## src/rtl/rll_pkg.sv

```systemverilog
// rtl/rll_pkg.sv - shared types and helpers for the keyed output stage
package rll_pkg;

    typedef enum logic [1:0] {
        EMPTY   = 2'd0,
        LOADING = 2'd1,
        ARMED   = 2'd2
    } rll_key_state_e;

    // Key that makes every gate transparent; masks wider than 64 bits are not supported.
    function automatic logic [63:0] rll_correct_key(input logic [63:0] xnor_mask,
                                                    input logic [63:0] inv_mask);
        return xnor_mask ^ inv_mask;
    endfunction

endpackage

```

## src/rtl/rll_key_shifter.sv

```systemverilog
// rtl/rll_key_shifter.sv - serial key loader: shift register, bit counter and arming FSM
module rll_key_shifter
    import rll_pkg::*;
#(
    parameter int KEY_W = 16
) (
    input  logic             clk,
    input  logic             rst,
    input  logic             key_valid,
    input  logic             key_bit,
    input  logic             key_clear,
    output logic             key_ready,
    output logic [KEY_W-1:0] key,
    output logic             armed
);

    localparam int CNT_W = $clog2(KEY_W + 1);
    localparam logic [CNT_W-1:0] CNT_LAST = CNT_W'(KEY_W - 1);
    localparam logic [CNT_W-1:0] CNT_FULL = CNT_W'(KEY_W);

    rll_key_state_e   r_state;
    logic [KEY_W-1:0] r_key;
    logic [CNT_W-1:0] r_cnt;
    logic [KEY_W-1:0] w_shifted;
    logic             w_accept;

    assign key_ready = (r_state != ARMED) && !key_clear;
    assign w_accept  = key_valid && key_ready;
    // New bit enters at the top so the first received bit ends up in key[0].
    assign w_shifted = KEY_W'({key_bit, r_key} >> 1);

    always_ff @(posedge clk) begin
        if (rst || key_clear) begin
            r_state <= EMPTY;
            r_key   <= '0;
            r_cnt   <= '0;
        end else if (w_accept) begin
            r_key <= w_shifted;
            if (r_cnt != CNT_FULL) begin
                r_cnt <= r_cnt + CNT_W'(1);
            end
            r_state <= (r_cnt == CNT_LAST) ? ARMED : LOADING;
        end
    end

    assign key   = r_key;
    assign armed = (r_state == ARMED);

endmodule

```

## src/rtl/rll_keyed_stage.sv

```systemverilog
// rtl/rll_keyed_stage.sv - key-gated registered valid/ready output stage of a locked datapath
module rll_keyed_stage
    import rll_pkg::*;
#(
    parameter int               DATA_W    = 32,
    parameter int               KEY_W     = 16,
    parameter logic [KEY_W-1:0] XNOR_MASK = 16'hA5C3,
    parameter logic [KEY_W-1:0] INV_MASK  = 16'h0F0F
) (
    input  logic              clk,
    input  logic              rst,
    input  logic              key_valid,
    input  logic              key_bit,
    output logic              key_ready,
    input  logic              key_clear,
    output logic              key_loaded,
    input  logic              in_valid,
    input  logic [DATA_W-1:0] in_data,
    output logic              in_ready,
    output logic              out_valid,
    output logic [DATA_W-1:0] out_data,
    input  logic              out_ready
);

    // XNOR and inverter stages fold into a constant XOR term per bit.
    localparam logic [KEY_W-1:0] GATE_MASK = XNOR_MASK ^ INV_MASK;

    logic [KEY_W-1:0]  w_key;
    logic              w_armed;
    logic [DATA_W-1:0] w_gated;
    logic              r_out_valid;
    logic [DATA_W-1:0] r_out_data;

    rll_key_shifter #(
        .KEY_W(KEY_W)
    ) u_key_shifter (
        .clk      (clk),
        .rst      (rst),
        .key_valid(key_valid),
        .key_bit  (key_bit),
        .key_clear(key_clear),
        .key_ready(key_ready),
        .key      (w_key),
        .armed    (w_armed)
    );

    assign w_gated  = in_data ^ DATA_W'(w_key ^ GATE_MASK);
    assign in_ready = w_armed && (!r_out_valid || out_ready) && !key_clear;

    always_ff @(posedge clk) begin
        if (rst || key_clear) begin
            r_out_valid <= 1'b0;
            r_out_data  <= '0;
        end else if (in_valid && in_ready) begin
            r_out_valid <= 1'b1;
            r_out_data  <= w_gated;
        end else if (out_ready) begin
            r_out_valid <= 1'b0;
        end
    end

    assign key_loaded = w_armed;
    assign out_valid  = r_out_valid;
    assign out_data   = r_out_data;

endmodule

```

## config.mk

```make
export PLATFORM = asap7
export DESIGN_NAME = rll_keyed_stage
export DESIGN_NICKNAME = d
export VERILOG_FILES = /design/src/rtl/rll_pkg.sv /design/src/rtl/rll_key_shifter.sv /design/src/rtl/rll_keyed_stage.sv
export SDC_FILE = /design/constraint.sdc
export NUM_CORES = 1
export LEC_CHECK = 0
export ABC_AREA = 1
export BUFFER_PORTS_ARGS = -buffer_cell BUFx2_ASAP7_75t_R
export CORE_AREA = 1 1 12.6 12.8
export CORNER = TC
export DETAILED_ROUTE_END_ITERATION = 8
export DIE_AREA = 0 0 13.6 13.8
export GPL_ROUTABILITY_DRIVEN = 0
export PLACE_DENSITY = 0.67
export SYNTH_ARGS = -nofsm -noshare
export SYNTH_HDL_FRONTEND = slang
export SYNTH_HIERARCHICAL = 1
export SYNTH_MINIMUM_KEEP_SIZE = 0
export SYNTH_SLANG_ARGS = --single-unit
```

## constraint.sdc

```tcl
# times in ps, capacitances in fF
create_clock -name clk -period 310 [get_ports clk]
set_input_delay 46.5 -clock clk [delete_from_list [all_inputs] [get_ports clk]]
set_output_delay 46.5 -clock clk [all_outputs]
set_load 0.5 [all_outputs]
```

After elaboration in Yosys (flattened, before gate mapping):

Cells that the tools add are included.

* add/sub/neg operators: 1
* magnitude comparators: 0
* multiplexer cells: 3
* shift-type cells: 0
* multipliers: 0
* divide/modulo/power cells: 0
* bitwise gates (word level): 2
* reduce and logical (&&, ||, !) cells: 11
* equality and inequality tests: 4

Operator list (number)
* $xor A32 B16 Y32: 1
* $not A8 Y8: 1
* $add A5 B1 Y5 const B: 1
* $eq A5 B4 Y1 const B: 1
* $logic_and A1 B1 Y1: 5
* $ne A5 B5 Y1 const B: 1
* $eq A2 B2 Y1 const B: 1
* $logic_not A1 Y1: 2
* $logic_or A1 B1 Y1: 2
* $mux W1: 2
* $mux W2: 1
* $ne A2 B2 Y1 const B: 1
* $reduce_and A2 Y1: 1
* $reduce_bool A2 Y1: 1

* input port bits: 39
* latch bits: 0
* memory bits (writable): 0
* memories: 0
* logic and storage cells: 26
* bits in read-only memories: 0
* output and inout port bits: 36
* bits in registers: 56

Logic depth before layout (Yosys ltp):

Gate-level depths: netlist of run 1.

* word-level depth: 6
* gate-level depth with buffers: 8
* mapped depth without buffers: 7

Hierarchy:

Netlist of run 1, hierarchy kept.

By module, submodules not included
* rll_keyed_stage: sequential area each 9.623 sq um, cells each 207, area an instance 30.035 sq um, times used 1
* rll_key_shifter: sequential area each 6.707 sq um, cells each 127, area an instance 16.023 sq um, times used 1

Worst setup path after synthesis of run 1:

Ideal clock, no wire load.

* path kind: register to register
* from: reg u_key_shifter.r_state[0]
* to: reg r_out_data[0] (netlist: out_data[0])
* data required time: 288.5 ps
* arrival: 211.0 ps
* period minus slack after synthesis: 232.5 ps
* buffers on the path: 1
* cell stages (with the launch flop): 9
* slack: 77.5 ps
* setup time: 21.5 ps
* cell sequence: DFFHQNx1 INVx1 NOR2x1 INVx1 NOR2x1 NAND2x2 BUFx12f OAI21x1 AOI21x1

* cells in the longest elaborated chain, start to end: 4

RTL lines
* from (decl): RTL line rll_key_shifter.sv:21 `rll_key_state_e r_state;`
* from (signal assigned): RTL line rll_key_shifter.sv:42 `r_state <= (r_cnt == CNT_LAST) ? ARMED : LOADING;`
* $eq A2 B2 Y1: RTL line rll_key_shifter.sv:47 `assign armed = (r_state == ARMED);`
* via key_loaded: RTL line rll_keyed_stage.sv:16 `output logic key_loaded,`
* $logic_and A1 B1 Y1 (2 in series): RTL line rll_keyed_stage.sv:48 `assign in_ready = w_armed && (!r_out_valid || out_ready) && !key_clear;`
* $logic_and A1 B1 Y1: RTL line rll_keyed_stage.sv:54 `end else if (in_valid && in_ready) begin`
* to (signal assigned): RTL line rll_keyed_stage.sv:56 `r_out_data <= w_gated;`
* to (decl): RTL line rll_keyed_stage.sv:32 `logic [DATA_W-1:0] r_out_data;`

The timed path passes the listed nets, and every way through them passes these cells.
A chain may end at the register's enable or synchronous reset.

Worst setup path after layout of run 1:

* from: reg u_key_shifter.r_state[0]
* to: out in_ready

* cells in the longest elaborated chain, start to end: 3

RTL lines
* $eq A2 B2 Y1: RTL line rll_key_shifter.sv:47
* $logic_and A1 B1 Y1 (2 in series): RTL line rll_keyed_stage.sv:48
* to (decl): RTL line rll_keyed_stage.sv:19 `output logic in_ready,`

Every way passes these cells.

==> results of run 1 <==
[layout by cell type, fill, tap and decap left out, types with 4 or more instances in the layout]
cell,synthesis,routed
NOR2x1,11,11
XNOR2x2,8,8
NOR2x2,4,4
INVx2,4,4
OAI21x1,39,39
AOI21x1,53,53
BUFx6f,4,5
BUFx3,0,7
BUFx4,0,5
NAND3x1,35,35
AO21x1,17,17
XOR2x2,8,8
INVx1,62,62
BUFx2,7,75
NAND2x1,8,8
DFFHQNx1,56,56
[final cells by class]
class	instances	share of cell area [%]
Clock buffer	7	2.159
Clock inverter	1	0.1366
Inverter	66	5.521
Multi-Input combinational cell	190	44.11
Sequential cell	56	30.61
Tap cell	86	4.701
Timing Repair Buffer	87	12.76
[repair_timing]
action	4_1_cts	5_1_grt
hold buffers	1	0
endpoints found under the setup margin	0	1
gates resized for setup	0	0
hold endpoints to repair	1	0
setup buffers	0	2
[flip-flops by register name (all words and copies together) (netlist names)]
signal and flops:
out_data 32, out_valid 1, u_key_shifter/key 16, u_key_shifter/r_cnt 5, u_key_shifter/r_state 2
[cells in the mapped netlist, drive strengths merged]
| master | n |
|---|---|
| AND3 | 1 |
| AO21 | 17 |
| AOI21 | 53 |
| AOI211 | 1 |
| BUF | 22 |
| DFFHQN | 56 |
| INV | 66 |
| NAND2 | 11 |
| NAND3 | 35 |
| NOR2 | 15 |
| OA21 | 1 |
| OAI21 | 39 |
| OR2 | 1 |
| XNOR2 | 8 |
| XOR2 | 8 |
[kinds of logic (layout without fill, tap and decap cells)]
group	Yosys count	in the layout
AND/OR/NAND/NOR	63	63
AO/OA/AOI/OAI	111	111
XOR/XNOR	16	16
flip-flops	56	56
buffers and inverters	88	161
[layer usage]
metal  vias to the layer above  GRT usage [%]  routed length (um)
M1                        1205              -                   -
M2                        1536          11.73                 322
M3                         131          10.25                 361
M4                          44          2.179                  71
M5                           0          2.348                  45
M6                           0              0                   0
M7                           -              0                   0
[power by group through the flow]
stage / Sequential, uW / Clock [uW] / Combinational, uW
finish: 217 / 146 / 45.2
global route: 217 / 154 / 47.6
CTS: 217 / 148 / 45.4
detailed placement: 227 / 0 / 45.1
global placement: 227 / 0 / 44.9
floorplan: 226 / 0 / 34.6
[worst max path at each step]
stage	from	cells past startpoint	slack, ps	endpoint
2_1_floorplan	u_key_shifter/r_state[0]	8	78	out_data[0]
3_3_place_gp	u_key_shifter/r_state[1]	7	54	u_key_shifter/r_cnt[0]
3_5_place_dp	u_key_shifter/r_state[0]	8	49	out_data[7]
4_1_cts	u_key_shifter/r_state[0]	5	4	in_ready
5_1_grt	u_key_shifter/r_state[0]	5	11	in_ready
6_report	u_key_shifter/r_state[0]	5	23	in_ready
[worst max-delay path, delay by kind of cell, from the launching register on]
kind / cells / cell delay [ps]
flops: 1 / 58
buf+inv: 2 / 50
simple gates: 3 / 72
[through the flow]
step           cell area, um2  cells  power [uW]
2_1_floorplan           46.06    334       260.9
3_3_place_gp            51.88    482       271.4
3_5_place_dp            51.88    482       271.7
4_1_cts                 53.17    491       410.6
5_1_grt                 53.35    493       418.4
6_report                53.35    493       407.6
==> results.toml, run 1 <==
[floorplan]
die_area_um2 = 187.7
die_h_um = 13.80
boundaryPins = 75
fp.dieW_um = 13.60
rows = 43
start_util_pct = 34.33
core_area_um2 = 134.2

[pwr]
p_sw_share_pct = 24.10
pwr-share-seq_pct = 53.2
p_sw_uw = 98.22
clkPwrFrac_pct = 35.7
ir_drop_uv = 1781
p_comb_share_pct = 11.1
power_density_mw_per_mm2 = 7641
p_int_uw = 309.4
p_leak_uw = 0.04555

[sta]
holdWs_ps = 10.10
rsz0062_at_grt = "no"
worst_pin_slew_ps = 151.2
fin_tns_setup_ps = 0
relSlewSlack_pct = 52.76
max_freq_mhz = 3481
finalCritPeriodShare_pct = 92.66
timing.final.max_slew_violations = 0
setup_slack_ps = 22.77
finalCriticalPeriod_ps = 287.2
final.setup_skew_ps = 3.490
hold_viol_final = 0
setup_viol = 0

[clock_network]
ctsRootBufferMaster = "BUFx4"
clockBufferDepth = 2
cts_buffers = 5
tritoncts = "done"
htree_levels = 2
clkLatencyLatePin_ps = 59
cts_sinks = 56
path_clk_slew_ps = 30

[worst_setup_path]
cp_slowest_cell = "DFFHQNx1"
crit_type = "register to output pin"
startpoint_type = "register"
cp.required_ps = 264
crit-reg2reg-launch = "u_key_shifter/r_state[1]"
reg2reg_depth = 8
reg2reg_to = "u_key_shifter/r_cnt[0]"
endpoint_kind = "output pin"
crit_fanout = 9
cpPeakStageDelay_ps = 58
arrival_ps = 241
crit_chain = "INVx1 -> NOR2x1 -> NAND2x2 -> NOR2x2 -> BUFx2"
r2r_slack_ps = 49

[drt]
dr.pass1.iters = 2
viasPerCell = 5.915
drt-total-wl_um = 799
drc_errors = 0
ant_nets = 0
drt_iter0_drc = 41
wl_per_cell_um = 1.621
vias = 2916

[logic_synthesis]
syn_area_per_cell_um2 = 0.1379
synth_seq_cells = 56
post_synth_num_cell_types = 22
synth_comb_area_leader = "compound AO/OA/AOI/OAI gates"
synthCells = 334
yosysSeqAreaShare_pct = 35.45
synthAdderAreaFrac_pct = 0
synth-compound-area-share_pct = 27.13
yosysWarnings = 33
synth_simple_gate_area_share_pct = 18.39
syn_area_um2 = 46.06
yosysTopAreaCellShare_pct = 35.45
yosysTopAreaCell = "DFFHQNx1"
synth_xor_area_share_pct = 5.571
mappedNetlistNets = 373
ys_top_cells_by_area = "DFFHQNx1 35%, AOI21x1 13%, NAND3x1 12%, OAI21x1 9.9%, INVx1 5.9%"

[global_routing]
grt_pass1_vias = 2903
overflow = 0
grt_max_degree = 34
grt_usage_pct = 5.388
grt_pass1_wl_um = 1322

[final_layout]
syn_to_final_growth_pct = 15.83
regArea_um2 = 16.33
final_util_pct = 39.76
drive_gt1_share_pct = 30.47
n_fill_cell = 672
n_antenna_cell = 0
final_nets = 445
multi_input_area_um2 = 23.53

[place]
port_buffers = 74
post-place-ws_ps = 48.73
hpwl_um = 626

[worst_hold_path]
min_path_type = "input pin to register"
worstHoldEndpoint = "out_data[17]"
min_from = "in_data[17]"
hold_path_depth = 3

[status]
status = "finished clean"

[flow_run]
max-cap-violations = 0
Note: power is estimated with default switching activity, not from simulation.
==> inputs of run 2 (changes only) <==
--- a/config.mk
+++ b/config.mk
@@ -5,14 +5,13 @@
 export SDC_FILE = /design/constraint.sdc
 export NUM_CORES = 1
 export LEC_CHECK = 0
-export ABC_AREA = 1
 export BUFFER_PORTS_ARGS = -buffer_cell BUFx2_ASAP7_75t_R
-export CORE_AREA = 1 1 12.6 12.8
+export CORE_AREA = 1 1 11.4 11.6
 export CORNER = TC
 export DETAILED_ROUTE_END_ITERATION = 8
-export DIE_AREA = 0 0 13.6 13.8
+export DIE_AREA = 0 0 12.4 12.6
 export GPL_ROUTABILITY_DRIVEN = 0
-export PLACE_DENSITY = 0.67
+export PLACE_DENSITY = 0.68
 export SYNTH_ARGS = -nofsm -noshare
 export SYNTH_HDL_FRONTEND = slang
 export SYNTH_HIERARCHICAL = 1
==> results.toml, run 2 <==
[sta]
final.setup_skew_ps = 8.393
finalCriticalPeriod_ps = 268.4
setup_viol = 0
hold_viol_final = 0
finalCritPeriodShare_pct = 86.59
rsz0062_at_grt = "no"
max_freq_mhz = 3726
setup_slack_ps = 41.58
relSlewSlack_pct = 64.38
worst_pin_slew_ps = 114.0
timing.final.max_slew_violations = 0
fin_tns_setup_ps = 0

[final_layout]
final_util_pct = 41.26
largest_reg_flops = 32
drive_gt1_share_pct = 51.14
syn_to_final_growth_pct = 19.64
mostFrequentLayoutCells = "79 x BUFx2, 56 x INVx1, 56 x DFFHQNx1"
layout_commonest_cell = "BUFx2"
final_nets = 388
n_antenna_cell = 0

[drt]
drc_errors = 0
drt-total-wl_um = 675
ant_nets = 0
viasPerCell = 5.716
drt_iter0_drc = 91
dr.pass1.iters = 3
vias = 2435
wl_per_cell_um = 1.585

[pwr]
power_density_mw_per_mm2 = 8087
power_uw = 354.9
ir_drop_uv = 2920
p_leak_uw = 0.04145

[logic_synthesis]
synth_async_sr_flop_share_pct = 0
ys_top_cells_by_area = "DFFHQNx1 45%, OA211x2 13%, XNOR2x2 7.0%, INVx1 6.7%, OR2x2 6.0%"
post_synth_num_cell_types = 26
mappedNetlistNets = 318
yosysTopAreaCell = "DFFHQNx1"
syn_area_um2 = 36.68
synthFlopType = "DFFHQNx1"
synth_seq_cells = 56
syn_area_per_cell_um2 = 0.1315
yosysWarnings = 33
yosysSeqAreaShare_pct = 44.52
ys_top_cells_by_count = "56 x DFFHQNx1, 56 x INVx1, 42 x OA211x2"
synthCells = 279
yosysTopAreaCellShare_pct = 44.52

[worst_setup_path]
reg2reg_depth = 5
r2r_slack_ps = 42
arrival_ps = 330
worstSetupEndpoint = "out_data[17]"
crit_fanout = 24
crit_type = "register to register"
crit-reg2reg-launch = "u_key_shifter/r_state[0]"
endpoint_kind = "register"
startpoint_type = "register"
cp.required_ps = 371
reg2reg_to = "out_data[17]"
startpoint = "u_key_shifter/r_state[0]"

[place]
post-place-ws_ps = 49.41
port_buffers = 74
hpwl_um = 513

[floorplan]
rows = 38
die_h_um = 12.60
boundaryPins = 75
core_area_um2 = 106.4
start_util_pct = 34.48
die_area_um2 = 156.2
fp.dieW_um = 12.40

[global_routing]
grt_pass1_vias = 2386
grt_pass1_wl_um = 1067
overflow = 0
grt_max_degree = 42
grt_usage_pct = 5.203

[status]
status = "finished clean"

[clock_network]
postCtsSetupRepairBufs = 0
cts_sinks = 56
htree_levels = 2
cts_resized = 0
clkLatencyLatePin_ps = 62
tritoncts = "done"
path_clk_slew_ps = 55
ctsHoldBuffers = 0
cts_buffers = 5
clockBufferDepth = 2
ctsRootBufferMaster = "BUFx2"

[flow_run]
max-cap-violations = 0

[worst_hold_path]
min_path_type = "input pin to register"
[run 2: worst min-delay path by stage]
stage	from	end	slack, ps	depth (start not counted)
detailed placement	u_key_shifter/r_cnt[3]	u_key_shifter/r_cnt[3]	55	1
global route	out_ready	out_valid	9	3
global placement	u_key_shifter/r_cnt[3]	u_key_shifter/r_cnt[3]	55	1
finish	rst	u_key_shifter/r_cnt[1]	11	3
floorplan	u_key_shifter/r_cnt[3]	u_key_shifter/r_cnt[3]	53	1
CTS	out_ready	out_valid	10	3
[run 2: final cells by class]
cell class,count,area (um2)
clock inverter,2,0.2187
inverter,57,2.522
sequential,56,16.33
fill,547,62.49
tap,76,2.216
timing repair buffer,78,5.745
clock buffer,6,0.5686
multi-input combinational,151,16.29
[run 2: worst max-delay path: stages, from the launching register on]
cell	delay (ps)
DFFHQNx1	76
AND2x2	35
INVx1	10
OR4x2	72
OR2x2	38
OA211x2	35
[run 2: kinds of logic after synthesis]
family	after synthesis	synth area share, %
and+or+nand+nor	80	19.44
buffers and inverters	72	11.09
DFF	56	44.52
AOI/OAI and AO/OA	55	17.97
xor gates and xnor gates	16	6.995
[run 2: where the power goes]
| part | leakage [uW] | internal, uW | switching [uW] | total [uW] |
|---|---|---|---|---|
| sequential | 0.0123 | 214 | 1.73 | 216 |
| clock | 0.000929 | 34.9 | 71.3 | 106 |
| combinational | 0.0282 | 17.8 | 14.8 | 32.6 |
| total | 0.0415 | 267 | 87.8 | 355 |
[run 2: metrics by stage]
stage | std cells | instance area (um2) | hold WS [ps]
6_report | 426 | 43.89 | 11.40
5_1_grt | 426 | 43.89 | 8.695
4_1_cts | 426 | 43.89 | 10.11
3_5_place_dp | 418 | 43.10 | 55.17
3_3_place_gp | 418 | 43.10 | 54.97
2_1_floorplan | 279 | 36.68 | 52.93
[run 2: layer usage]
layer,part of all wire [%],GRT usage [%],wire (um),vias up
M6,0,0,0,0
M7,0,0,0,-
M4,13,2.642,87,36
M3,40,8.693,272,134
M1,-,-,-,1036
M2,41,12.33,277,1229
M5,5.8,2.276,39,0
